The PDK used here is ASAP7 with modified .lib files: the timing, capacitance and power values were changed, while the .lef, .gds and wire RC files are unchanged. All results below are for the modified .lib, and differ from what the original PDK gives.

===== config.mk =====
export PLATFORM = asap7
export DESIGN_NAME = tristate_bus_arbiter
export DESIGN_NICKNAME = d
export VERILOG_FILES = /design/src/rtl/tristate_bus_arbiter.sv
export SDC_FILE = /design/constraint.sdc
export NUM_CORES = 1
export LEC_CHECK = 0
export ABC_AREA = 1
export BUFFER_PORTS_ARGS = -buffer_cell BUFx3_ASAP7_75t_R
export CORE_AREA = 1.2 1.2 7.2 7.4
export CORNER = TC
export CTS_BUF_LIST = BUFx16f_ASAP7_75t_R
export DETAILED_ROUTE_END_ITERATION = 7
export DIE_AREA = 0 0 8.4 8.6
export GPL_ROUTABILITY_DRIVEN = 0
export PLACE_DENSITY = 0.73
export SLEW_MARGIN = 25
export SYNTH_ARGS = -nofsm -noshare
export SYNTH_HDL_FRONTEND = slang
export SYNTH_SLANG_ARGS = --single-unit
export TC_NLDM_LIB_FILES = /design/modified/asap7sc7p5t_AO_RVT_TT_nldm_211120.lib /design/modified/asap7sc7p5t_INVBUF_RVT_TT_nldm_220122.lib /design/modified/asap7sc7p5t_OA_RVT_TT_nldm_211120.lib /design/modified/asap7sc7p5t_SIMPLE_RVT_TT_nldm_211120.lib /design/modified/asap7sc7p5t_SEQ_RVT_TT_nldm_220123.lib

===== constraint.sdc =====
# times in ps, capacitances in fF
create_clock -name clk_i -period 401 [get_ports clk_i]
set_clock_uncertainty 15 [all_clocks]
set_input_delay 0 -clock clk_i [delete_from_list [all_inputs] [get_ports clk_i]]
set_output_delay 0 -clock clk_i [all_outputs]
set_load 0.5 [all_outputs]

===== src/rtl/tristate_bus_arbiter.sv =====
// Round-robin arbiter for one shared tristate wire. It produces registered
// one-hot buffer enables with a bounded burst and an all-released turnaround gap.
module tristate_bus_arbiter #(
  parameter int N_REQ      = 4,
  parameter int MAX_BURST  = 4,
  parameter int TURNAROUND = 1
) (
  input  logic                     clk_i,
  input  logic                     rst_i,
  input  logic [N_REQ-1:0]         req_i,
  output logic [N_REQ-1:0]         en_o,
  output logic [$clog2(N_REQ)-1:0] gnt_id_o,
  output logic                     busy_o
);
  localparam int IW = $clog2(N_REQ);
  localparam int BW = $clog2(MAX_BURST + 1);
  localparam int TW = $clog2(TURNAROUND + 1);
  localparam logic [IW:0]   NREQ_W  = (IW+1)'(N_REQ);
  localparam logic [BW-1:0] BURST_W = BW'(MAX_BURST);
  localparam logic [TW-1:0] TURN_W  = TW'(TURNAROUND);

  typedef enum logic [1:0] {S_IDLE, S_OWN, S_TURN} state_e;

  state_e            state_q, state_d;
  logic [N_REQ-1:0]  en_q, en_d;
  logic [IW-1:0]     gnt_q, gnt_d;
  logic              busy_q, busy_d;
  logic [IW-1:0]     ptr_q, ptr_d;
  logic [BW-1:0]     burst_q, burst_d;
  logic [TW-1:0]     turn_q, turn_d;

  // Candidate index at each search offset from ptr, wrapped modulo N_REQ.
  logic [IW-1:0] rot_idx [N_REQ];
  for (genvar g = 0; g < N_REQ; g++) begin : g_rot
    logic [IW:0] sum;
    assign sum        = {1'b0, ptr_q} + (IW+1)'(g);
    assign rot_idx[g] = (sum >= NREQ_W) ? IW'(sum - NREQ_W) : IW'(sum);
  end

  logic [IW-1:0] win_c;
  logic          any_req;
  assign any_req = |req_i;

  // Scan from the far end so the smallest offset from ptr wins.
  always_comb begin
    win_c = '0;
    for (int i = N_REQ - 1; i >= 0; i--)
      if (req_i[rot_idx[i]]) win_c = rot_idx[i];
  end

  logic [IW:0]   gnt_inc;
  logic [IW-1:0] ptr_rel;
  assign gnt_inc = {1'b0, gnt_q} + (IW+1)'(1);
  assign ptr_rel = (gnt_inc == NREQ_W) ? '0 : IW'(gnt_inc);

  always_comb begin
    state_d = state_q;
    en_d    = en_q;
    gnt_d   = gnt_q;
    busy_d  = busy_q;
    ptr_d   = ptr_q;
    burst_d = burst_q;
    turn_d  = turn_q;
    unique case (state_q)
      S_IDLE: begin
        en_d   = '0;
        busy_d = 1'b0;
        if (any_req) begin
          state_d     = S_OWN;
          en_d[win_c] = 1'b1;
          gnt_d       = win_c;
          busy_d      = 1'b1;
          burst_d     = BW'(1);
        end
      end
      S_OWN: begin
        if (!req_i[gnt_q] || burst_q == BURST_W) begin
          state_d = S_TURN;
          en_d    = '0;
          busy_d  = 1'b0;
          turn_d  = TW'(1);
          ptr_d   = ptr_rel;
        end else begin
          burst_d = burst_q + BW'(1);
        end
      end
      S_TURN: begin
        if (turn_q == TURN_W) begin
          if (any_req) begin
            state_d     = S_OWN;
            en_d        = '0;
            en_d[win_c] = 1'b1;
            gnt_d       = win_c;
            busy_d      = 1'b1;
            burst_d     = BW'(1);
          end else begin
            state_d = S_IDLE;
          end
        end else begin
          turn_d = turn_q + TW'(1);
        end
      end
      default: state_d = S_IDLE;
    endcase
  end

  always_ff @(posedge clk_i) begin
    if (rst_i) begin
      state_q <= S_IDLE;
      en_q    <= '0;
      gnt_q   <= '0;
      busy_q  <= 1'b0;
      ptr_q   <= '0;
      burst_q <= '0;
      turn_q  <= '0;
    end else begin
      state_q <= state_d;
      en_q    <= en_d;
      gnt_q   <= gnt_d;
      busy_q  <= busy_d;
      ptr_q   <= ptr_d;
      burst_q <= burst_d;
      turn_q  <= turn_d;
    end
  end

  assign en_o     = en_q;
  assign gnt_id_o = gnt_q;
  assign busy_o   = busy_q;
endmodule

===== asap7_excerpts/config.mk =====
# Excerpt of asap7/config.mk
# A value set with ?= is a default, which the design's own settings replace.
export DONT_USE_CELLS          = *x1p*_ASAP7* *xp*_ASAP7*
export DONT_USE_CELLS          += SDF* ICG*
export MIN_ROUTING_LAYER       ?= M2
export MIN_CLK_ROUTING_LAYER   ?= M4
export MAX_ROUTING_LAYER       ?= M7

===== asap7_excerpts/tech.lef =====
# Excerpt of asap7/lef/asap7_tech_1x_201209.lef
LAYER M1
  TYPE ROUTING ;
  DIRECTION VERTICAL ;
  PITCH 0.036 ;
  WIDTH 0.018 ;
END M1
LAYER M2
  TYPE ROUTING ;
  DIRECTION HORIZONTAL ;
  WIDTH 0.018 ;
  PITCH 0.045 0.036 ;
END M2
LAYER M3
  TYPE ROUTING ;
  DIRECTION VERTICAL ;
  PITCH 0.036 ;
  WIDTH 0.018 ;
END M3
LAYER M4
  TYPE ROUTING ;
  DIRECTION HORIZONTAL ;
  PITCH 0.048 ;
  WIDTH 0.024 ;
END M4
LAYER M5
  TYPE ROUTING ;
  DIRECTION VERTICAL ;
  PITCH 0.048 ;
  WIDTH 0.024 ;
END M5
LAYER M6
  TYPE ROUTING ;
  DIRECTION HORIZONTAL ;
  PITCH 0.064 ;
  WIDTH 0.032 ;
END M6
LAYER M7
  TYPE ROUTING ;
  DIRECTION VERTICAL ;
  PITCH 0.064 ;
  WIDTH 0.032 ;
  TYPE ROUTING ;
  DIRECTION VERTICAL ;
END M7
# Excerpt of asap7/lef/asap7sc7p5t_28_R_1x_220121a.lef
SITE asap7sc7p5t
  CLASS CORE ;
  SIZE 0.054 BY 0.270 ;
END asap7sc7p5t

===== asap7_excerpts/setRC.tcl =====
# Excerpt of asap7/setRC.tcl
# kohm/um and fF/um, for estimates until the routed wires are extracted.
set_layer_rc -layer M2 -resistance 4.62311E-02 -capacitance 1.84542E-01
set_layer_rc -layer M3 -resistance 3.63251E-02 -capacitance 1.53955E-01
set_layer_rc -layer M4 -resistance 2.03083E-02 -capacitance 1.89434E-01
set_layer_rc -layer M5 -resistance 1.93005E-02 -capacitance 1.71593E-01
set_layer_rc -layer M6 -resistance 1.18619E-02 -capacitance 1.76146E-01
set_layer_rc -layer M7 -resistance 1.25311E-02 -capacitance 1.47030E-01
set_wire_rc -signal -resistance 3.23151E-02 -capacitance 1.73323E-01
set_wire_rc -clock -resistance 5.13971E-02 -capacitance 1.44549E-01

===== asap7_excerpts/modified/cells.lib =====
/* modified .lib: these are not the original PDK's values */
/* Excerpt of the modified library that the flow read. It holds, for a selection of cell families,
   the type with the most instances after synthesis (run 1). It also covers part of the worst setup
   path after synthesis (run 1). Some of that path's arcs have their delay table, with only the
   index points near the path's slews and loads. Of an arc's conditions, only those that set its
   delay on the path are kept. Further tables are examples, with their first few index points only.
   All files have the units and conditions of the first. Everything else is left out. */
/* /design/modified/asap7sc7p5t_AO_RVT_TT_nldm_211120.lib (modified) */
library (asap7sc7p5t_AO_RVT_TT_nldm_211120) {
  delay_model : table_lookup;
  capacitive_load_unit (1,ff);
  leakage_power_unit : "1pW";
  time_unit : "1ps";
  voltage_unit : "1V";
  input_threshold_pct_fall : 50;
  input_threshold_pct_rise : 50;
  nom_voltage : 0.7;
  output_threshold_pct_fall : 50;
  output_threshold_pct_rise : 50;
  slew_lower_threshold_pct_fall : 10;
  slew_lower_threshold_pct_rise : 10;
  slew_upper_threshold_pct_fall : 90;
  slew_upper_threshold_pct_rise : 90;
  lu_table_template (delay_template_7x7_x1) {
    variable_1 : input_net_transition;
    variable_2 : total_output_net_capacitance;
  }
  cell (AO21x1_ASAP7_75t_R) {
    area : 0.08748;
    leakage_power () {
      value : 103.133;
    }
    pin (Y) {
      direction : output;
      function : "(A1 * A2) + (B)";
      timing () {
        related_pin : "A1";
        timing_sense : positive_unate;
        timing_type : combinational;
        cell_rise (delay_template_7x7_x1) {
          index_1 ("5, 10");
          index_2 ("0.72, 1.44");
          values ( \
            "22.2136, 26.5736", \
            "23.6896, 28.0475" \
          );
        }
      }
    }
    pin (A1) {
      direction : input;
      capacitance : 0.567145;
      rise_capacitance : 0.567145;
      fall_capacitance : 0.558429;
    }
    pin (A2) {
      direction : input;
      capacitance : 0.58142;
      rise_capacitance : 0.58142;
      fall_capacitance : 0.581002;
    }
    pin (B) {
      direction : input;
      capacitance : 0.582152;
      rise_capacitance : 0.5758;
      fall_capacitance : 0.582152;
    }
  }
}
/* /design/modified/asap7sc7p5t_INVBUF_RVT_TT_nldm_220122.lib (modified) */
library (asap7sc7p5t_INVBUF_RVT_TT_nldm_211120) {
  lu_table_template (delay_template_7x7_x1) {
    variable_1 : input_net_transition;
    variable_2 : total_output_net_capacitance;
  }
  cell (BUFx12f_ASAP7_75t_R) {
    area : 0.26244;
    leakage_power () {
      value : 548.425;
    }
    pin (Y) {
      direction : output;
      function : "A";
      timing () {
        related_pin : "A";
        timing_sense : positive_unate;
        timing_type : combinational;
        cell_rise (delay_template_7x7_x1) {
          index_1 ("5, 10");
          index_2 ("5.76, 11.52, 23.04");
          values ( \
            "15.3381, 17.953, 22.4946", \
            "17.1306, 19.7425, 24.289" \
          );
        }
      }
    }
    pin (A) {
      direction : input;
      capacitance : 2.17888;
      rise_capacitance : 2.17888;
      fall_capacitance : 2.17751;
    }
  }
  cell (INVx1_ASAP7_75t_R) {
    area : 0.04374;
    leakage_power () {
      value : 55.7631;
    }
    pin (Y) {
      direction : output;
      function : "!A";
      timing () {
        related_pin : "A";
        timing_sense : negative_unate;
        timing_type : combinational;
        cell_rise (delay_template_7x7_x1) {
          index_1 ("5, 10, 20");
          index_2 ("0.72, 1.44");
          values ( \
            "5.94015, 8.46348", \
            "7.48145, 9.98967", \
            "9.97015, 13.131" \
          );
        }
      }
    }
    pin (A) {
      direction : input;
      capacitance : 0.533138;
      rise_capacitance : 0.533138;
      fall_capacitance : 0.532896;
    }
  }
  cell (INVx2_ASAP7_75t_R) {
    area : 0.05832;
    pin (Y) {
      direction : output;
      function : "!A";
      timing () {
        related_pin : "A";
        timing_sense : negative_unate;
        timing_type : combinational;
        cell_rise (delay_template_7x7_x1) {
          index_1 ("40, 80, 160");
          index_2 ("1.44, 2.88");
          values ( \
            "12.7873, 17.2718", \
            "17.2214, 23.4286", \
            "23.243, 31.8074" \
          );
        }
      }
    }
    pin (A) {
      direction : input;
      capacitance : 1.02582;
      rise_capacitance : 1.02582;
      fall_capacitance : 1.02478;
    }
  }
}
/* /design/modified/asap7sc7p5t_OA_RVT_TT_nldm_211120.lib (modified) */
library (asap7sc7p5t_OA_RVT_TT_nldm_211120) {
  lu_table_template (delay_template_7x7_x1) {
    variable_1 : input_net_transition;
    variable_2 : total_output_net_capacitance;
  }
  power_lut_template (power_template_7x7_x1) {
    variable_1 : input_transition_time;
    variable_2 : total_output_net_capacitance;
  }
  cell (OAI21x1_ASAP7_75t_R) {
    area : 0.11664;
    leakage_power () {
      value : 127.477;
    }
    pin (Y) {
      direction : output;
      function : "(!A1 * !A2) + (!B)";
      timing () {
        related_pin : "B";
        timing_sense : negative_unate;
        timing_type : combinational;
        when : "(!A1 * A2)";
        cell_fall (delay_template_7x7_x1) {
          index_1 ("20, 40");
          index_2 ("5.76, 11.52");
          values ( \
            "26.7386, 42.7622", \
            "33.353, 49.2546" \
          );
        }
      }
      internal_power () {
        related_pin : "B";
        when : "(!A1 * A2)";
        rise_power (power_template_7x7_x1) {
          index_1 ("5, 10");
          index_2 ("0.72, 1.44");
          values ( \
            "0.537225, 0.542995", \
            "0.521577, 0.532027" \
          );
        }
      }
    }
    pin (A1) {
      direction : input;
      capacitance : 1.10128;
      rise_capacitance : 1.10128;
      fall_capacitance : 1.08608;
    }
    pin (A2) {
      direction : input;
      capacitance : 0.942972;
      rise_capacitance : 0.942972;
      fall_capacitance : 0.942898;
    }
    pin (B) {
      direction : input;
      capacitance : 1.23818;
      rise_capacitance : 1.23606;
      fall_capacitance : 1.23818;
    }
  }
}
/* /design/modified/asap7sc7p5t_SIMPLE_RVT_TT_nldm_211120.lib (modified) */
library (asap7sc7p5t_SIMPLE_RVT_TT_nldm_211120) {
  lu_table_template (delay_template_7x7_x1) {
    variable_1 : input_net_transition;
    variable_2 : total_output_net_capacitance;
  }
  power_lut_template (power_template_7x7_x1) {
    variable_1 : input_transition_time;
    variable_2 : total_output_net_capacitance;
  }
  cell (AND2x2_ASAP7_75t_R) {
    area : 0.08748;
    leakage_power () {
      value : 181.241;
    }
    pin (Y) {
      direction : output;
      function : "(A * B)";
      timing () {
        related_pin : "A";
        timing_sense : positive_unate;
        timing_type : combinational;
        cell_rise (delay_template_7x7_x1) {
          index_1 ("5, 10, 20");
          index_2 ("1.44, 2.88");
          values ( \
            "29.8248, 35.3245", \
            "31.6839, 37.167", \
            "35.2272, 40.7009" \
          );
        }
      }
    }
    pin (A) {
      direction : input;
      capacitance : 0.512326;
      rise_capacitance : 0.512326;
      fall_capacitance : 0.498309;
    }
    pin (B) {
      direction : input;
      capacitance : 0.557901;
      rise_capacitance : 0.557586;
      fall_capacitance : 0.557901;
    }
  }
  cell (NAND2x1_ASAP7_75t_R) {
    area : 0.08748;
    leakage_power () {
      value : 93.9726;
    }
    pin (Y) {
      direction : output;
      function : "(!A) + (!B)";
      internal_power () {
        related_pin : "B";
        rise_power (power_template_7x7_x1) {
          index_1 ("5, 10, 20");
          index_2 ("0.72, 1.44, 2.88");
          values ( \
            "0.33156, 0.34475, 0.355432", \
            "0.318517, 0.32885, 0.340803", \
            "0.305613, 0.313475, 0.325386" \
          );
        }
      }
    }
    pin (A) {
      direction : input;
      capacitance : 1.14861;
      rise_capacitance : 1.14861;
      fall_capacitance : 1.10661;
    }
    pin (B) {
      direction : input;
      capacitance : 1.14878;
      rise_capacitance : 1.14706;
      fall_capacitance : 1.14878;
    }
  }
  cell (NAND3x1_ASAP7_75t_R) {
    area : 0.16038;
    pin (Y) {
      direction : output;
      function : "(!A) + (!B) + (!C)";
      timing () {
        related_pin : "C";
        timing_sense : negative_unate;
        timing_type : combinational;
        cell_fall (delay_template_7x7_x1) {
          index_1 ("20, 40");
          index_2 ("1.44, 2.88");
          values ( \
            "17.699, 22.9601", \
            "20.9639, 26.7506" \
          );
        }
      }
    }
    pin (A) {
      direction : input;
      capacitance : 1.50055;
      rise_capacitance : 1.49929;
      fall_capacitance : 1.50055;
    }
    pin (B) {
      direction : input;
      capacitance : 1.46198;
      rise_capacitance : 1.46198;
      fall_capacitance : 1.40032;
    }
    pin (C) {
      direction : input;
      capacitance : 1.40128;
      rise_capacitance : 1.40128;
      fall_capacitance : 1.33379;
    }
  }
  cell (NOR2x1_ASAP7_75t_R) {
    area : 0.08748;
    leakage_power () {
      value : 85.3453;
    }
    pin (Y) {
      direction : output;
      function : "(!A * !B)";
      timing () {
        related_pin : "A";
        timing_sense : negative_unate;
        timing_type : combinational;
        cell_rise (delay_template_7x7_x1) {
          index_1 ("5, 10, 20");
          index_2 ("0.72, 1.44");
          values ( \
            "15.0987, 19.6631", \
            "17.5449, 22.1452", \
            "21.4286, 26.5476" \
          );
        }
      }
    }
    pin (A) {
      direction : input;
      capacitance : 1.16158;
      rise_capacitance : 1.11794;
      fall_capacitance : 1.16158;
    }
    pin (B) {
      direction : input;
      capacitance : 1.17993;
      rise_capacitance : 1.17993;
      fall_capacitance : 1.17706;
    }
  }
  cell (OR3x1_ASAP7_75t_R) {
    area : 0.08748;
    leakage_power () {
      value : 99.7744;
    }
    pin (Y) {
      direction : output;
      function : "(A) + (B) + (C)";
      timing () {
        related_pin : "A";
        timing_sense : positive_unate;
        timing_type : combinational;
        cell_rise (delay_template_7x7_x1) {
          index_1 ("5, 10, 20");
          index_2 ("0.72, 1.44");
          values ( \
            "14.5021, 17.8378", \
            "16.3286, 19.658", \
            "19.4624, 22.7999" \
          );
        }
      }
    }
    pin (A) {
      direction : input;
      capacitance : 0.520528;
      rise_capacitance : 0.520528;
      fall_capacitance : 0.518683;
    }
    pin (B) {
      direction : input;
      capacitance : 0.486695;
      rise_capacitance : 0.476734;
      fall_capacitance : 0.486695;
    }
    pin (C) {
      direction : input;
      capacitance : 0.486946;
      rise_capacitance : 0.476056;
      fall_capacitance : 0.486946;
    }
  }
  cell (XNOR2x1_ASAP7_75t_R) {
    area : 0.17496;
    leakage_power () {
      value : 216.084;
    }
    pin (Y) {
      direction : output;
      function : "(A * B) + (!A * !B)";
      timing () {
        related_pin : "A";
        timing_sense : positive_unate;
        timing_type : combinational;
        when : "B";
        cell_rise (delay_template_7x7_x1) {
          index_1 ("5, 10, 20");
          index_2 ("0.72, 1.44");
          values ( \
            "18.8697, 20.9969", \
            "20.275, 22.3087", \
            "23.3395, 25.363" \
          );
        }
      }
    }
    pin (A) {
      direction : input;
      capacitance : 1.23084;
      rise_capacitance : 1.20395;
      fall_capacitance : 1.23084;
    }
    pin (B) {
      direction : input;
      capacitance : 1.22824;
      rise_capacitance : 1.21941;
      fall_capacitance : 1.22824;
    }
  }
}
/* /design/modified/asap7sc7p5t_SEQ_RVT_TT_nldm_220123.lib (modified) */
library (asap7sc7p5t_SEQ_RVT_TT_nldm_220123) {
  lu_table_template (delay_template_7x7) {
    variable_1 : input_net_transition;
    variable_2 : total_output_net_capacitance;
  }
  power_lut_template (passive_power_template_7x1) {
    variable_1 : input_transition_time;
  }
  cell (DFFHQNx1_ASAP7_75t_R) {
    area : 0.2916;
    leakage_power () {
      value : 174.6;
    }
    pin (QN) {
      direction : output;
      function : "IQN";
      timing () {
        related_pin : "CLK";
        timing_sense : non_unate;
        timing_type : rising_edge;
        cell_fall (delay_template_7x7) {
          index_1 ("5, 10, 20");
          index_2 ("2.88, 5.76");
          values ( \
            "71.9128, 87.0729", \
            "74.0334, 89.194", \
            "78.0242, 93.1886" \
          );
        }
      }
    }
    pin (CLK) {
      direction : input;
      capacitance : 0.488978;
      rise_capacitance : 0.488701;
      fall_capacitance : 0.488978;
      internal_power () {
        when : "(!D * !QN)";
        fall_power (passive_power_template_7x1) {
          index_1 ("5, 10");
          values ( \
            "0.797633, 0.792863" \
          );
        }
      }
    }
    pin (D) {
      direction : input;
      capacitance : 0.575587;
      rise_capacitance : 0.575587;
      fall_capacitance : 0.572377;
    }
    ff (IQN,IQNN) {
      clocked_on : "CLK";
      next_state : "!D";
    }
  }
}

(results with the modified .lib)
Cells and area after synthesis (run 1), for the excerpt's cell types
cells by type
  library cell      count  area of all instances (µm²)
  INVx1             39     1.706
  NAND2x1           28     2.449
  OAI21x1           27     3.149
  DFFHQNx1          15     4.374
  INVx2             7      0.408
  AO21x1            6      0.525
  OR3x1             5      0.437
  NOR2x1            4      0.350
  BUFx12f           2      0.525
  AND2x2            2      0.175
  XNOR2x1           1      0.175
  NAND3x1           1      0.160
  other types (16)  26     2.901
  all cells         163    17.336

Worst setup path after synthesis (run 1), arc by arc
No wires, ideal clock.

start of the path
  path type = reg2reg
  launch clock arrival = 0.0 ps

arcs
  library cell  arc      edges       input slew (ps)  load capacitance (fF)  cell delay (ps)  arrival at the output (ps)
  DFFHQNx1      CLK->QN  rise->fall  0.0              3.36                   72.3             72.3
  NAND2x1       A->Y     fall->rise  46.4             1.12                   31.2             103.5
  INVx1         A->Y     rise->fall  31.9             2.25                   16.7             120.2
  NAND2x1       B->Y     fall->rise  19.0             1.65                   21.6             141.9
  INVx1         A->Y     rise->fall  34.2             0.94                   11.7             153.6
  OAI21x1       A2->Y    fall->rise  12.6             1.24                   14.0             167.6
  OAI21x1       B->Y     rise->fall  21.1             6.77                   29.9             197.5
  INVx2         A->Y     fall->rise  47.9             2.64                   17.7             215.2
  NAND3x1       C->Y     rise->fall  20.2             2.17                   20.4             235.6
  OAI21x1       A1->Y    fall->rise  29.3             1.15                   18.6             254.2
  NAND2x1       B->Y     rise->fall  21.8             0.53                   12.1             266.3
  INVx1         A->Y     fall->rise  13.5             0.58                   7.8              274.1

end of the path
  data arrival time = 274.1 ps
  required time = 365.3 ps
  path slack = 91.2 ps

(results with the modified .lib)
==> reports/metrics.sh, run 1 <==
SYN_TO_FINAL_GROWTH_PCT=16.1
CLK_PATH_BUF_DEPTH=2
PLACEABLECOREAREA_UM2=35.3
INITIAL_CORE_UTIL_PCT=49.1
GRT_FIRST_PASS_WIRELENGTH_UM=489
CTS.REPORTEDPATHS.CLKPINSLEW_PS=9
IRDROPWORSTVDD_mV=5.22
SHARE_OF_LAYOUT_CELLS_ABOVE_DRIVE_STRENGTH_1_PCT=24.9
TIMING.MAX_CAP.VIOLATIONS=0
POSTROUTEWIRELENGTH_UM=278
PERIOD_SHARE_PCT=83.2
YOSYSWARNINGS=1
FINALSETUPVIOLCOUNT=0
YS_SEQ_ELEMENTS=15
SYNTH_CELL_TYPES=28
DRC_ERRORS=0
WORSTHOLDPATHTYPE='in2reg'
PIN_COUNT=13
MOSTFREQUENTLAYOUTCELL='INVx1'
SYN_AREA_PER_CELL_UM2=0.106
PORTBUFFERS=12
FINALPOWER_W=0.000352
ROWS=22
LARGEST_NET_DEGREE_AT_THE_START_OF_GLOBAL_ROUTING=12
CRITICAL_PATH_ARRIVAL_PS=340
HOLD_VIOLATIONS=0
MIN_CLOCK_PERIOD_POST_ROUTE_PS=334
CRITICAL_PATH_CLASS='reg2reg'
CRIT-REG2REG-CAPTURE='en_o[0]'
DIE_WIDTH_UM=8.40
TIGHTEST_SLEW_PS=96.4
DRTPASS1ITERATIONS=2
WORST_SKEW_PAIR.LATE_LATENCY_PS=36
OUTCOME='completed'
DRT-INITIAL-DRC-COUNT=16
WORSTSETUPENDPOINT='en_o[0]'
TIMING.HOLD.WS_PS=1.79
TIMING.SLEW.HEADROOM_PCT=69.9
CTS_SETUP_BUFFERS=0
VIAS=1167
SETUP.WORST_PATH.END_CLASS='register'
DIODES=0
CRITICAL_PATH_REQUIRED_PS=407
CLOCKROOTBUFFER='BUFx16f'
FIN_AREA_UM2=20.1
FP.DIEH_UM=8.60
SEQUENTIAL_CELL_AREA_UM2=4.37
SYNTH_CELLS=163
POST_CTS_RESIZE_COUNT=0
NUMCTSBUFFERS=3
GRT-OVFL-TOTAL=0
FILLERINSTANCES=220
DIE_OUTLINE_AREA_UM2=72.2
TRITONCTS_CLOCK_TREE='built'
MAXIMUM_CLOCK_FREQUENCY_MHz=3000
VIASPERCELL=5.28
REG2REGPATHDEPTH=9
CRITPATHLAUNCHTYPE='register'
NETS=184
HPWL_UM=234
CRITPATHLAUNCH='ptr_q[1]'
RSZ0062_AT_GRT='no'
MULTI_INPUT_COMB_AREA_UM2=9.70
ROUTE.ANTENNA.REMAINING_NETS=0
SYNTHESIS.NETS=169
R2R-START='ptr_q[1]'
DRT-WIRELENGTH-PER-CELL_UM=1.26
CTS_MAX_LEVEL=1
FINAL_CELL_MIX='40 x INVx1, 28 x NAND2x1, 27 x OAI21x1, 15 x DFFHQNx1, 13 x BUFx3'
MAPPEDNETLISTAREA_UM2=17.3
CP_MAX_FO=6
POWER_DENSITY_nW_PER_UM2=17500
TOTAL_LEAKAGE_POWER_nW=15.1
CLOCK_SINK_COUNT=15
RRSETUPSLACK_PS=67
FINAL.SETUP.TNS_PS=0
GRT_USE_TOTAL_PCT=5.27
PLACED_AREA_UM2=19.0
GRT_PASS1_VIAS=1167
SHARE_OF_THE_YOSYS_CHIP_AREA_BELONGING_TO_REGISTERS_PCT=25.2
REPORT.FINAL.SLEW_VIOL_COUNT=0
## power breakdown
group | switching [W] | internal, W | total (W) | leakage, nW
combinational | 0.0000860 | 0.0000745 | 0.000161 | 11.5
clock | 0.0000185 | 0.0000754 | 0.0000939 | 1.06
sequential | 0.00000964 | 0.0000875 | 0.0000971 | 2.56
## worst max-delay path, cell delays in order, from the launching register on
cell and delay [ps]:
DFFHQNx1 95, XNOR2x1 51, OAI21x1 28, OAI21x1 14
OAI21x1 27, NOR2x1 29, OAI21x1 18, OAI21x1 17
NAND2x1 15, INVx2 8
## cell families (layout without fill, tap and decap cells)
| kind of cell | after synthesis | count (layout) | share of synthesized area (%) |
|---|---|---|---|
| AOI/OAI and AO/OA | 44 | 44 | 28.4 |
| DFF | 15 | 15 | 25.2 |
| buffers and inverters | 55 | 69 | 18.8 |
| xor gates and xnor gates | 2 | 2 | 1.93 |
| and+or+nand+nor | 47 | 47 | 25.6 |
## area by class of cell
class,count,area share [%]
tap,44,6.37
timing repair buffer,15,6.37
clock inverter,1,0.217
multi-input combinational,93,48.2
sequential,15,21.7
clock buffer,3,4.78
inverter,50,12.4
## sequential cells by signal (all words and copies together), names as in the netlist
signal    flops
gnt_id_o      2
state_q       2
ptr_q         2
en_o          4
burst_q       3
turn_q        1
busy_o        1
## worst min path at each step
stage           from     end  slack, ps  depth (start not counted)
2_1_floorplan  rst_i  busy_o          8                          2
3_3_place_gp   rst_i  busy_o          7                          2
3_5_place_dp   rst_i  busy_o          7                          2
4_1_cts        rst_i  busy_o          3                          4
5_1_grt        rst_i  busy_o          5                          4
6_report       rst_i  busy_o          2                          4
## metrics by stage
stage / worst slack, ps / std cells / util [%]
2_1_floorplan: 91.2 / 163 / -
4_1_cts: 65.2 / 221 / 57.1
6_report: 67.2 / 221 / 57.1
5_1_grt: 52.2 / 221 / 57.1
3_5_place_dp: 61.0 / 215 / 53.8
3_3_place_gp: 63.3 / 215 / 53.8
## routing by layer
layer | wire length, µm | part of all wire [%] | GRT usage, % | vias up
M4 | 8 | 2.9 | 1.35 | 12
M2 | 108 | 39 | 10.9 | 606
M6 | 0 | 0 | 0 | 0
M7 | 0 | 0 | 0 | -
M5 | 8 | 2.9 | 1.79 | 0
M3 | 152 | 55 | 11.3 | 33
M1 | - | - | - | 516
## synth_stat cells
master | n | area, µm²
XOR2x2 | 1 | 0.160
OA21x2 | 3 | 0.306
NAND2x2 | 3 | 0.437
OR4x1 | 1 | 0.102
AND2x2 | 2 | 0.175
OR3x1 | 5 | 0.437
AO21x1 | 6 | 0.525
NAND3x1 | 1 | 0.160
NAND2x1 | 28 | 2.45
INVx4 | 1 | 0.0875
NOR2x2 | 1 | 0.146
NOR2x1 | 4 | 0.350
OR2x2 | 1 | 0.0875
OAI21x1 | 27 | 3.15
BUFx3 | 2 | 0.175
INVx2 | 7 | 0.408
BUFx2 | 1 | 0.0729
OAI22x1 | 1 | 0.146
DFFHQNx1 | 15 | 4.37
OA211x2 | 3 | 0.350
INVx3 | 2 | 0.146
INVx8 | 1 | 0.146
AOI21x1 | 3 | 0.350
INVx1 | 39 | 1.71
XNOR2x1 | 1 | 0.175
BUFx12f | 2 | 0.525
AND3x1 | 1 | 0.0875
AO21x2 | 1 | 0.102
## repair_timing
action	4_1_cts	5_1_grt
hold endpoints to repair	4	0
hold buffers	2	0
endpoints found under the setup margin	0	0
Note: power is estimated with default switching activity, not from simulation.
==> inputs of run 2 (changes only) <==
--- a/config.mk
+++ b/config.mk
@@ -5,15 +5,15 @@
 export SDC_FILE = /design/constraint.sdc
 export NUM_CORES = 1
 export LEC_CHECK = 0
-export ABC_AREA = 1
+export ABC_AREA = 0
 export BUFFER_PORTS_ARGS = -buffer_cell BUFx3_ASAP7_75t_R
-export CORE_AREA = 1.2 1.2 7.2 7.4
+export CORE_AREA = 1.2 1.2 6.6 6.8
 export CORNER = TC
 export CTS_BUF_LIST = BUFx16f_ASAP7_75t_R
 export DETAILED_ROUTE_END_ITERATION = 7
-export DIE_AREA = 0 0 8.4 8.6
+export DIE_AREA = 0 0 7.8 8
 export GPL_ROUTABILITY_DRIVEN = 0
-export PLACE_DENSITY = 0.73
+export PLACE_DENSITY = 0.75
 export SLEW_MARGIN = 25
 export SYNTH_ARGS = -nofsm -noshare
 export SYNTH_HDL_FRONTEND = slang
==> constraint.sdc (replaced) <==
# times in ps, capacitances in fF
create_clock -name clk_i -period 290 [get_ports clk_i]
set_clock_uncertainty 15 [all_clocks]
set_input_delay 0 -clock clk_i [delete_from_list [all_inputs] [get_ports clk_i]]
set_output_delay 0 -clock clk_i [all_outputs]
set_load 0.5 [all_outputs]
(results with the modified .lib)
==> reports/metrics.sh, run 2 <==
P_SWITCHING_W=0.0000915  # was 0.000114 W
WORSTHOLDPATHTYPE='in2reg'  # unchanged
PERIOD_SHARE_PCT=97.4  # was 83.2%
COMB_POWER_SHARE_PCT=37.3  # was 45.7%
GRT_FIRST_PASS_WIRELENGTH_UM=436  # was 489 µm
OUTCOME='completed'  # unchanged
SETUP.WORST_PATH.END_CLASS='register'  # unchanged
REG2REGPATHDEPTH=7  # was 9
FILLERINSTANCES=150  # was 220
PIN_COUNT=13  # unchanged
VIAS=1071  # was 1167
GRT-OVFL-TOTAL=0  # unchanged
CRITICAL_PATH_CLASS='reg2reg'  # unchanged
VIASPERCELL=5.98  # was 5.28
SHARE_OF_LAYOUT_CELLS_ABOVE_DRIVE_STRENGTH_1_PCT=48.2  # was 24.9%
HOLD_VIOLATIONS=0  # unchanged
CLOCK_POWER_SHARE_PCT=32.7  # was 26.7%
PATH_DELAY_FAMILY='compound AO/OA/AOI/OAI gates'  # unchanged
POWER_DENSITY_nW_PER_UM2=21900  # was 17500 nW/µm²
PLACEDCELLCOUNT=168  # was 215
CTS.REPORTEDPATHS.CLKPINSLEW_PS=9  # about the same
POWER.SHARE.SWITCHING_PCT=22.9  # was 32.5%
CRIT_PATH_MAX_INCR_DELAY_PS=63  # was 95 ps
YOSYSWARNINGS=1  # unchanged
TIGHTEST_SLEW_PS=73.7  # was 96.4 ps
CRITICAL-PATH-SLOWEST-CELL='DFFHQNx1'  # unchanged
DRT-WIRELENGTH-PER-CELL_UM=1.41  # was 1.26 µm
CLK_PATH_BUF_DEPTH=2  # unchanged
NUMBER_OF_FLIP_FLOPS_IN_THE_LARGEST_REGISTER=4  # unchanged
RRSETUPSLACK_PS=8  # was 67 ps
DIODES=0  # unchanged
CRITICAL_PATH_ARRIVAL_PS=289  # was 340 ps
MULTI_INPUT_COMB_AREA_UM2=8.14  # was 9.70 µm²
POST_SYNTH_MOST_FREQUENT_CELLS='19 x INVx1, 15 x DFFHQNx1, 8 x NAND2x1'  # was 39 x INVx1, 28 x NAND2x1, 27 x OAI21x1
CRITICAL_PATH_REQUIRED_PS=296  # was 407 ps
PROPORTION_OF_NETLIST_AREA_HELD_BY_THE_LARGEST_AREA_CONTRIBUTOR_PCT=31.8  # was 25.2%
WORST-PATH-STAGES=7  # was 9
PLACEABLECOREAREA_UM2=28.9  # was 35.3 µm²
DIE_WIDTH_UM=7.80  # was 8.40 µm
SYN_AREA_PER_CELL_UM2=0.126  # was 0.106 µm²
POSTROUTEWIRELENGTH_UM=252  # was 278 µm
YS_SEQ_ELEMENTS=15  # unchanged
CP_MAX_FO=7  # was 6
DP_SLACK_PS=3.46  # was 61.0 ps
YOSYSMOSTFREQUENTCELL='INVx1'  # unchanged
INITIAL_CORE_UTIL_PCT=47.6  # was 49.1%
MAXIMUM_CLOCK_FREQUENCY_MHz=3540  # was 3000 MHz
CELL_INTERNAL_PWR_W=0.000307  # was 0.000237 W
FINALPOWER_W=0.000399  # was 0.000352 W
FP.DIEH_UM=8  # was 8.60 µm
PLACED_AREA_UM2=16.6  # was 19.0 µm²
MAPPEDNETLISTAREA_UM2=13.7  # was 17.3 µm²
SHARE_OF_THE_YOSYS_CHIP_AREA_BELONGING_TO_REGISTERS_PCT=31.8  # was 25.2%
DRC_ERRORS=0  # unchanged
YOSYS-TOP-CELLS-AREA='DFFHQNx1 32%, INVx1 6.1%, OA211x2 5.9%'  # was DFFHQNx1 25%, OAI21x1 18%, NAND2x1 14%
TIMING.MAX_CAP.VIOLATIONS=0  # unchanged
FINALSETUPVIOLCOUNT=0  # unchanged
CLOCK_SINK_COUNT=15  # unchanged
LAYOUT.CORE_UTILIZATION_PCT=63.1  # was 57.1%
SYNTHESIS.NETS=115  # was 169
LARGEST_NET_DEGREE_AT_THE_START_OF_GLOBAL_ROUTING=12  # unchanged
MOSTFREQUENTLAYOUTCELL='BUFx3'  # was INVx1
GRT_USE_TOTAL_PCT=5.22  # was 5.27%
NUMCTSBUFFERS=3  # unchanged
STDCELL_COUNT=179  # was 221
RSZ0062_AT_GRT='yes'  # was no
SYNTHDOMINANTAREACELLTYPE='DFFHQNx1'  # unchanged
HPWL_UM=189  # was 234 µm
ROWS=20  # was 22
ROUTE.ANTENNA.REMAINING_NETS=0  # unchanged
TOTAL_LEAKAGE_POWER_nW=13.6  # was 15.1 nW
NETS=146  # was 184
SYNTH_CELLS=109  # was 163
CRIT-REG2REG-CAPTURE='burst_q[2]'  # was en_o[0]
SYNTH_FF_TYPE='DFFHQNx1'  # unchanged
FINAL_CELL_MIX='25 x BUFx3, 20 x INVx1, 15 x DFFHQNx1, 7 x NAND2x1, 7 x OA211x2'  # was 40 x INVx1, 28 x NAND2x1, 27 x OAI21x1, 15 x DFFHQNx1, 13 x BUFx3
MIN_CLOCK_PERIOD_POST_ROUTE_PS=282  # was 334 ps
SEQUENTIAL_CELL_AREA_UM2=4.37  # unchanged
CP_NUM_BUF_INV=2  # was 1
TRITONCTS_CLOCK_TREE='built'  # unchanged
CLOCKROOTBUFFER='BUFx16f'  # unchanged
WORSTSETUPENDPOINT='burst_q[2]'  # was en_o[0]
GRT_PASS1_VIAS=1007  # was 1167
R2R-START='gnt_id_o[0]'  # was ptr_q[1]
CRITICAL_PATH_CELL_LIST='BUFx6f -> NAND2x1 -> OA211x2 -> OR3x1 -> BUFx3 -> OAI22x1 -> OA21x2'  # was XNOR2x1 -> OAI21x1 -> OAI21x1 -> OAI21x1 -> NOR2x1 -> OAI21x1 -> OAI21x1 -> NAND2x1 -> INVx2
POSTSYNTH.ASYNCRESETSHARE_PCT=0  # unchanged
REPORT.FINAL.SLEW_VIOL_COUNT=0  # unchanged
IRDROPWORSTVDD_mV=12.9  # was 5.22 mV
CRITPATHLAUNCH='gnt_id_o[0]'  # was ptr_q[1]
TIMING.SLEW.HEADROOM_PCT=77.0  # was 69.9%
M2WIRELENGTH_UM=100  # was 108 µm
POWER_FRAC_SEQ_PCT=30.0  # was 27.6%
DRT-INITIAL-DRC-COUNT=16  # unchanged
SYNTH_CELL_TYPES=33  # was 28
CTS_MAX_LEVEL=1  # unchanged
DIE_OUTLINE_AREA_UM2=62.4  # was 72.2 µm²
PORTBUFFERS=12  # unchanged
SYN_TO_FINAL_GROWTH_PCT=32.6  # was 16.1%
CRITPATHLAUNCHTYPE='register'  # unchanged
SETUP_SLACK_PS=7.66  # was 67.2 ps
DRTPASS1ITERATIONS=2  # unchanged
WORST_SKEW_PAIR.LATE_LATENCY_PS=36  # about the same
ROUTE.M3.WL_UM=130  # was 152 µm
M4_WIRELENGTH_UM=13  # was 8 µm
FIN_AREA_UM2=18.2  # was 20.1 µm²
run 2: worst reg2reg max path, stage delays in order (launching register included):
cell,delay [ps]
DFFHQNx1,63
BUFx6f,25
NAND2x1,11
OA211x2,42
OR3x1,45
BUFx3,29
OAI22x1,14
OA21x2,24
run 2: repair_timing:
item,CTS,global route
hold endpoints to repair,4,0
hold buffers,5,0
setup buffers,0,2
resized for setup,0,1
endpoints found under the setup margin,0,4
run 2: routing by layer:
| metal | share of wire, % | track usage [%] |
|---|---|---|
| M2 | 40 | 11.7 |
| M3 | 52 | 10.7 |
| M4 | 5.2 | 1.34 |
| M5 | 2.8 | 1.56 |
| M6 | 0 | 0 |
| M7 | 0 | 0 |
run 2: logic make-up (layout without fill, tap and decap cells):
family / count (synthesis) / count (layout) / synth area share (%)
compound gates: 31 / 31 / 29.7
xor+xnor: 1 / 1 / 1.17
fa+ha+maj: 1 / 1 / 1.06
buf+inv: 24 / 54 / 9.34
flops: 15 / 15 / 31.8
simple gates: 37 / 37 / 26.9
run 2: final cells by class:
cell class / instances / share of cell area [%]
multi-input combinational: 70 / 44.7
sequential: 15 / 24.0
timing repair buffer: 31 / 14.8
tap: 40 / 6.41
clock buffer: 3 / 5.28
inverter: 19 / 4.56
clock inverter: 1 / 0.240
run 2: power groups by stage:
stage	registers, W	logic, W	clock network [W]
final	0.000120	0.000149	0.000130
after CTS	0.000120	0.000145	0.000130
after detailed placement	0.000122	0.000141	0
after global placement	0.000122	0.000141	0
after floorplan	0.000124	0.000103	0
after global routing	0.000120	0.000155	0.000133
run 2: how the worst min path moves through the flow:
stage / startpoint / end / depth (start not counted)
2_1_floorplan: req_i[1] / en_o[1] / 3
3_3_place_gp: rst_i / busy_o / 2
3_5_place_dp: rst_i / state_q[0] / 2
4_1_cts: req_i[1] / gnt_id_o[0] / 3
5_1_grt: rst_i / en_o[1] / 5
6_report: rst_i / en_o[1] / 5
run 2: per-stage QoR:
step	hold WS, ps	setup TNS [ps]
6_report	11.6	0
3_3_place_gp	18.0	0
2_1_floorplan	9.16	-0.0827
4_1_cts	12.2	0
5_1_grt	13.7	-0.853
3_5_place_dp	18.7	0
==> inputs of run 3 (changes only) <==
--- a/config.mk
+++ b/config.mk
@@ -12,7 +12,7 @@
 export CTS_BUF_LIST = BUFx16f_ASAP7_75t_R
 export DETAILED_ROUTE_END_ITERATION = 7
 export DIE_AREA = 0 0 7.8 8
-export GPL_ROUTABILITY_DRIVEN = 0
+export GPL_TIMING_DRIVEN = 0
 export PLACE_DENSITY = 0.75
 export SLEW_MARGIN = 25
 export SYNTH_ARGS = -nofsm -noshare
(results with the modified .lib)
==> reports/metrics.sh, run 3 (synthesized netlist as in run 2, its figures left out) <==
OUTCOME='completed'  # unchanged
WORST_HOLD_PATH.NUM_CELLS=3  # was 5
DRTPASS1ITERATIONS=2  # unchanged
PERIOD_SHARE_PCT=97.7  # was 97.4%
HPWL_UM=183  # was 189 µm
CP_MAX_FO=7  # unchanged
CRITICAL_PATH_CELL_LIST='BUFx3 -> NAND2x1 -> OA211x2 -> OR3x1 -> BUFx3 -> NOR3x1 -> OA31x2'  # was BUFx6f -> NAND2x1 -> OA211x2 -> OR3x1 -> BUFx3 -> OAI22x1 -> OA21x2
DRT-INITIAL-DRC-COUNT=17  # was 16
FILLERINSTANCES=165  # was 150
LAYOUT.CORE_UTILIZATION_PCT=62.2  # was 63.1%
MAXIMUM_CLOCK_FREQUENCY_MHz=3530  # was 3540 MHz
NUMCTSBUFFERS=3  # unchanged
ROUTABILITYCONGESTION=0.450
NETS=144  # was 146
TIGHTEST_SLEW_PS=76.4  # was 73.7 ps
CRITICAL_PATH_REQUIRED_PS=296  # about the same
CRIT-REG2REG-CAPTURE='burst_q[1]'  # was burst_q[2]
FP.DIEH_UM=8  # unchanged
SETUP.WORST_PATH.END_CLASS='register'  # unchanged
PLACEDCELLCOUNT=160  # was 168
REPORT.FINAL.SLEW_VIOL_COUNT=0  # unchanged
CLOCK_SINK_COUNT=15  # unchanged
CRITICAL-PATH-SLOWEST-CELL='DFFHQNx1'  # unchanged
INITIAL_CORE_UTIL_PCT=47.6  # unchanged
LARGEST_NET_DEGREE_AT_THE_START_OF_GLOBAL_ROUTING=11  # was 12
CP_NUM_BUF_INV=2  # unchanged
CRIT_TOP_CELL='BUFx3'
R2R-START='gnt_id_o[0]'  # unchanged
STDCELL_COUNT=177  # was 179
PLACEABLECOREAREA_UM2=28.9  # unchanged
MIN-DELAY-START='rst_i'  # unchanged
DIE_OUTLINE_AREA_UM2=62.4  # unchanged
GLOBAL_ROUTE.USAGE.M3_PCT=10.8  # was 10.7%
GRT.M4_USAGE_PCT=1.41  # was 1.34%
TIMING.SLEW.HEADROOM_PCT=76.1  # was 77.0%
VIASPERCELL=6.02  # was 5.98
DRC_ERRORS=0  # unchanged
GRT_USE_TOTAL_PCT=5.23  # was 5.22%
PORTBUFFERS=11  # was 12
DIODES=0  # unchanged
M2_GRT_UTIL_PCT=10.9  # was 11.7%
CTS.REPORTEDPATHS.CLKPINSLEW_PS=9  # about the same
MOSTFREQUENTLAYOUTCELL='BUFx3'  # unchanged
FINAL_CELL_MIX='24 x BUFx3, 19 x INVx1, 15 x DFFHQNx1, 8 x NAND2x1, 7 x OA211x2'  # was 25 x BUFx3, 20 x INVx1, 15 x DFFHQNx1, 7 x NAND2x1, 7 x OA211x2
RSZ0062_AT_GRT='yes'  # unchanged
CLOCKROOTBUFFER='BUFx16f'  # unchanged
RRSETUPSLACK_PS=7  # was 8 ps
HOLD-PATH-ENDPOINT='busy_o'  # was en_o[1]
NUMBER_OF_FLIP_FLOPS_IN_THE_LARGEST_REGISTER=4  # unchanged
FINALSETUPVIOLCOUNT=0  # unchanged
MIN_CLOCK_PERIOD_POST_ROUTE_PS=283  # was 282 ps
POSTROUTEWIRELENGTH_UM=242  # was 252 µm
CRITPATHLAUNCHTYPE='register'  # unchanged
TIMING.HOLD.WS_PS=3.02  # was 11.6 ps
WORST_SKEW_PAIR.LATE_LATENCY_PS=36  # about the same
CRIT_PATH_MAX_INCR_DELAY_PS=58  # was 63 ps
SHARE_OF_LAYOUT_CELLS_ABOVE_DRIVE_STRENGTH_1_PCT=47.4  # was 48.2%
DIE_WIDTH_UM=7.80  # unchanged
GRT-BUSIEST-LAYER='M2'  # unchanged
PATH_DELAY_FAMILY='compound AO/OA/AOI/OAI gates'  # unchanged
REG2REGPATHDEPTH=7  # unchanged
HOLD_VIOLATIONS=0  # unchanged
CRITICAL_PATH_ARRIVAL_PS=289  # about the same
CLK_PATH_BUF_DEPTH=2  # unchanged
CTS_MAX_LEVEL=1  # unchanged
TIMING.MAX_CAP.VIOLATIONS=0  # unchanged
WORSTHOLDPATHTYPE='in2reg'  # unchanged
PIN_COUNT=13  # unchanged
SYN_TO_FINAL_GROWTH_PCT=30.7  # was 32.6%
TRITONCTS_CLOCK_TREE='built'  # unchanged
GRT_FIRST_PASS_WIRELENGTH_UM=426  # was 436 µm
IRDROPWORSTVDD_mV=10.7  # was 12.9 mV
VIAS=1066  # was 1071
GRT-OVFL-TOTAL=0  # unchanged
FINALPOWER_W=0.000395  # was 0.000399 W
CRITICAL_PATH_CLASS='reg2reg'  # unchanged
DRT-WIRELENGTH-PER-CELL_UM=1.37  # was 1.41 µm
ROUTE.ANTENNA.REMAINING_NETS=0  # unchanged
GRT_PASS1_VIAS=1033  # was 1007
POWER_DENSITY_nW_PER_UM2=22000  # was 21900 nW/µm²
ROWS=20  # unchanged
POST_CTS_RESIZE_COUNT=0  # unchanged
TOTAL_LEAKAGE_POWER_nW=13.4  # was 13.6 nW
FINAL.SETUP.TNS_PS=0  # unchanged
## run 3: cell types whose count changed in the layout (fill, tap and decap cells not counted), sizes merged
cell / delta
BUF: -2
## run 3: area by class of cell
type	count	area (µm²)	area share (%)
Multi-Input combinational cell	70	8.08	45.0
Sequential cell	15	4.37	24.4
Timing Repair Buffer	25	2.14	11.9
Tap cell	40	1.17	6.50
Clock buffer	3	0.962	5.36
Inverter	19	0.831	4.63
Buffer	4	0.321	1.79
Clock inverter	1	0.0729	0.406
## run 3: metrics by stage
stage / cell area (µm²) / setup slack [ps]
after global placement: 15.9 / -12.9
final: 17.9 / 6.76
after CTS: 17.7 / 2.22
after detailed placement: 15.9 / -14.4
after global routing: 17.9 / -1.40
after floorplan: 13.7 / -0.0827
## run 3: worst max path at each step
stage | cells after the start | slack, ps | start | end
2_1_floorplan | 6 | -0.08 | state_q[0] | burst_q[1]
3_3_place_gp | 6 | -13 | state_q[0] | burst_q[1]
3_5_place_dp | 5 | -14 | ptr_q[0] | en_o[0]
4_1_cts | 7 | 2 | gnt_id_o[0] | burst_q[1]
5_1_grt | 6 | -1 | gnt_id_o[0] | en_o[2]
6_report | 7 | 7 | gnt_id_o[0] | burst_q[1]
## run 3: routing by layer
layer  wire length [µm]  vias up
M6                    0        0
M4                   15       12
M2                   90      587
M3                  126       32
M5                    9        0
M1                    -      435
M7                    0        -
## run 3: timing repair
item                       4_1_cts  5_1_grt
setup endpoints to repair        4        4
setup buffers                    6        5
pin swaps                        2        7
hold buffers                     3        0
hold endpoints to repair         4        0
## run 3: worst register-to-register path, delay by kind of cell, from the launching register on
| family | cells | stage delay [ps] |
|---|---|---|
| AO/OA/AOI/OAI | 2 | 73 |
| flip-flops | 1 | 58 |
| AND/OR/NAND/NOR | 3 | 70 |
| buffers and inverters | 2 | 52 |
## run 3: power breakdown
part           total (W)  switching [W]  internal (W)
Clock           0.000132      0.0000272      0.000105
Sequential      0.000121     0.00000900      0.000112
Combinational   0.000141      0.0000548     0.0000866
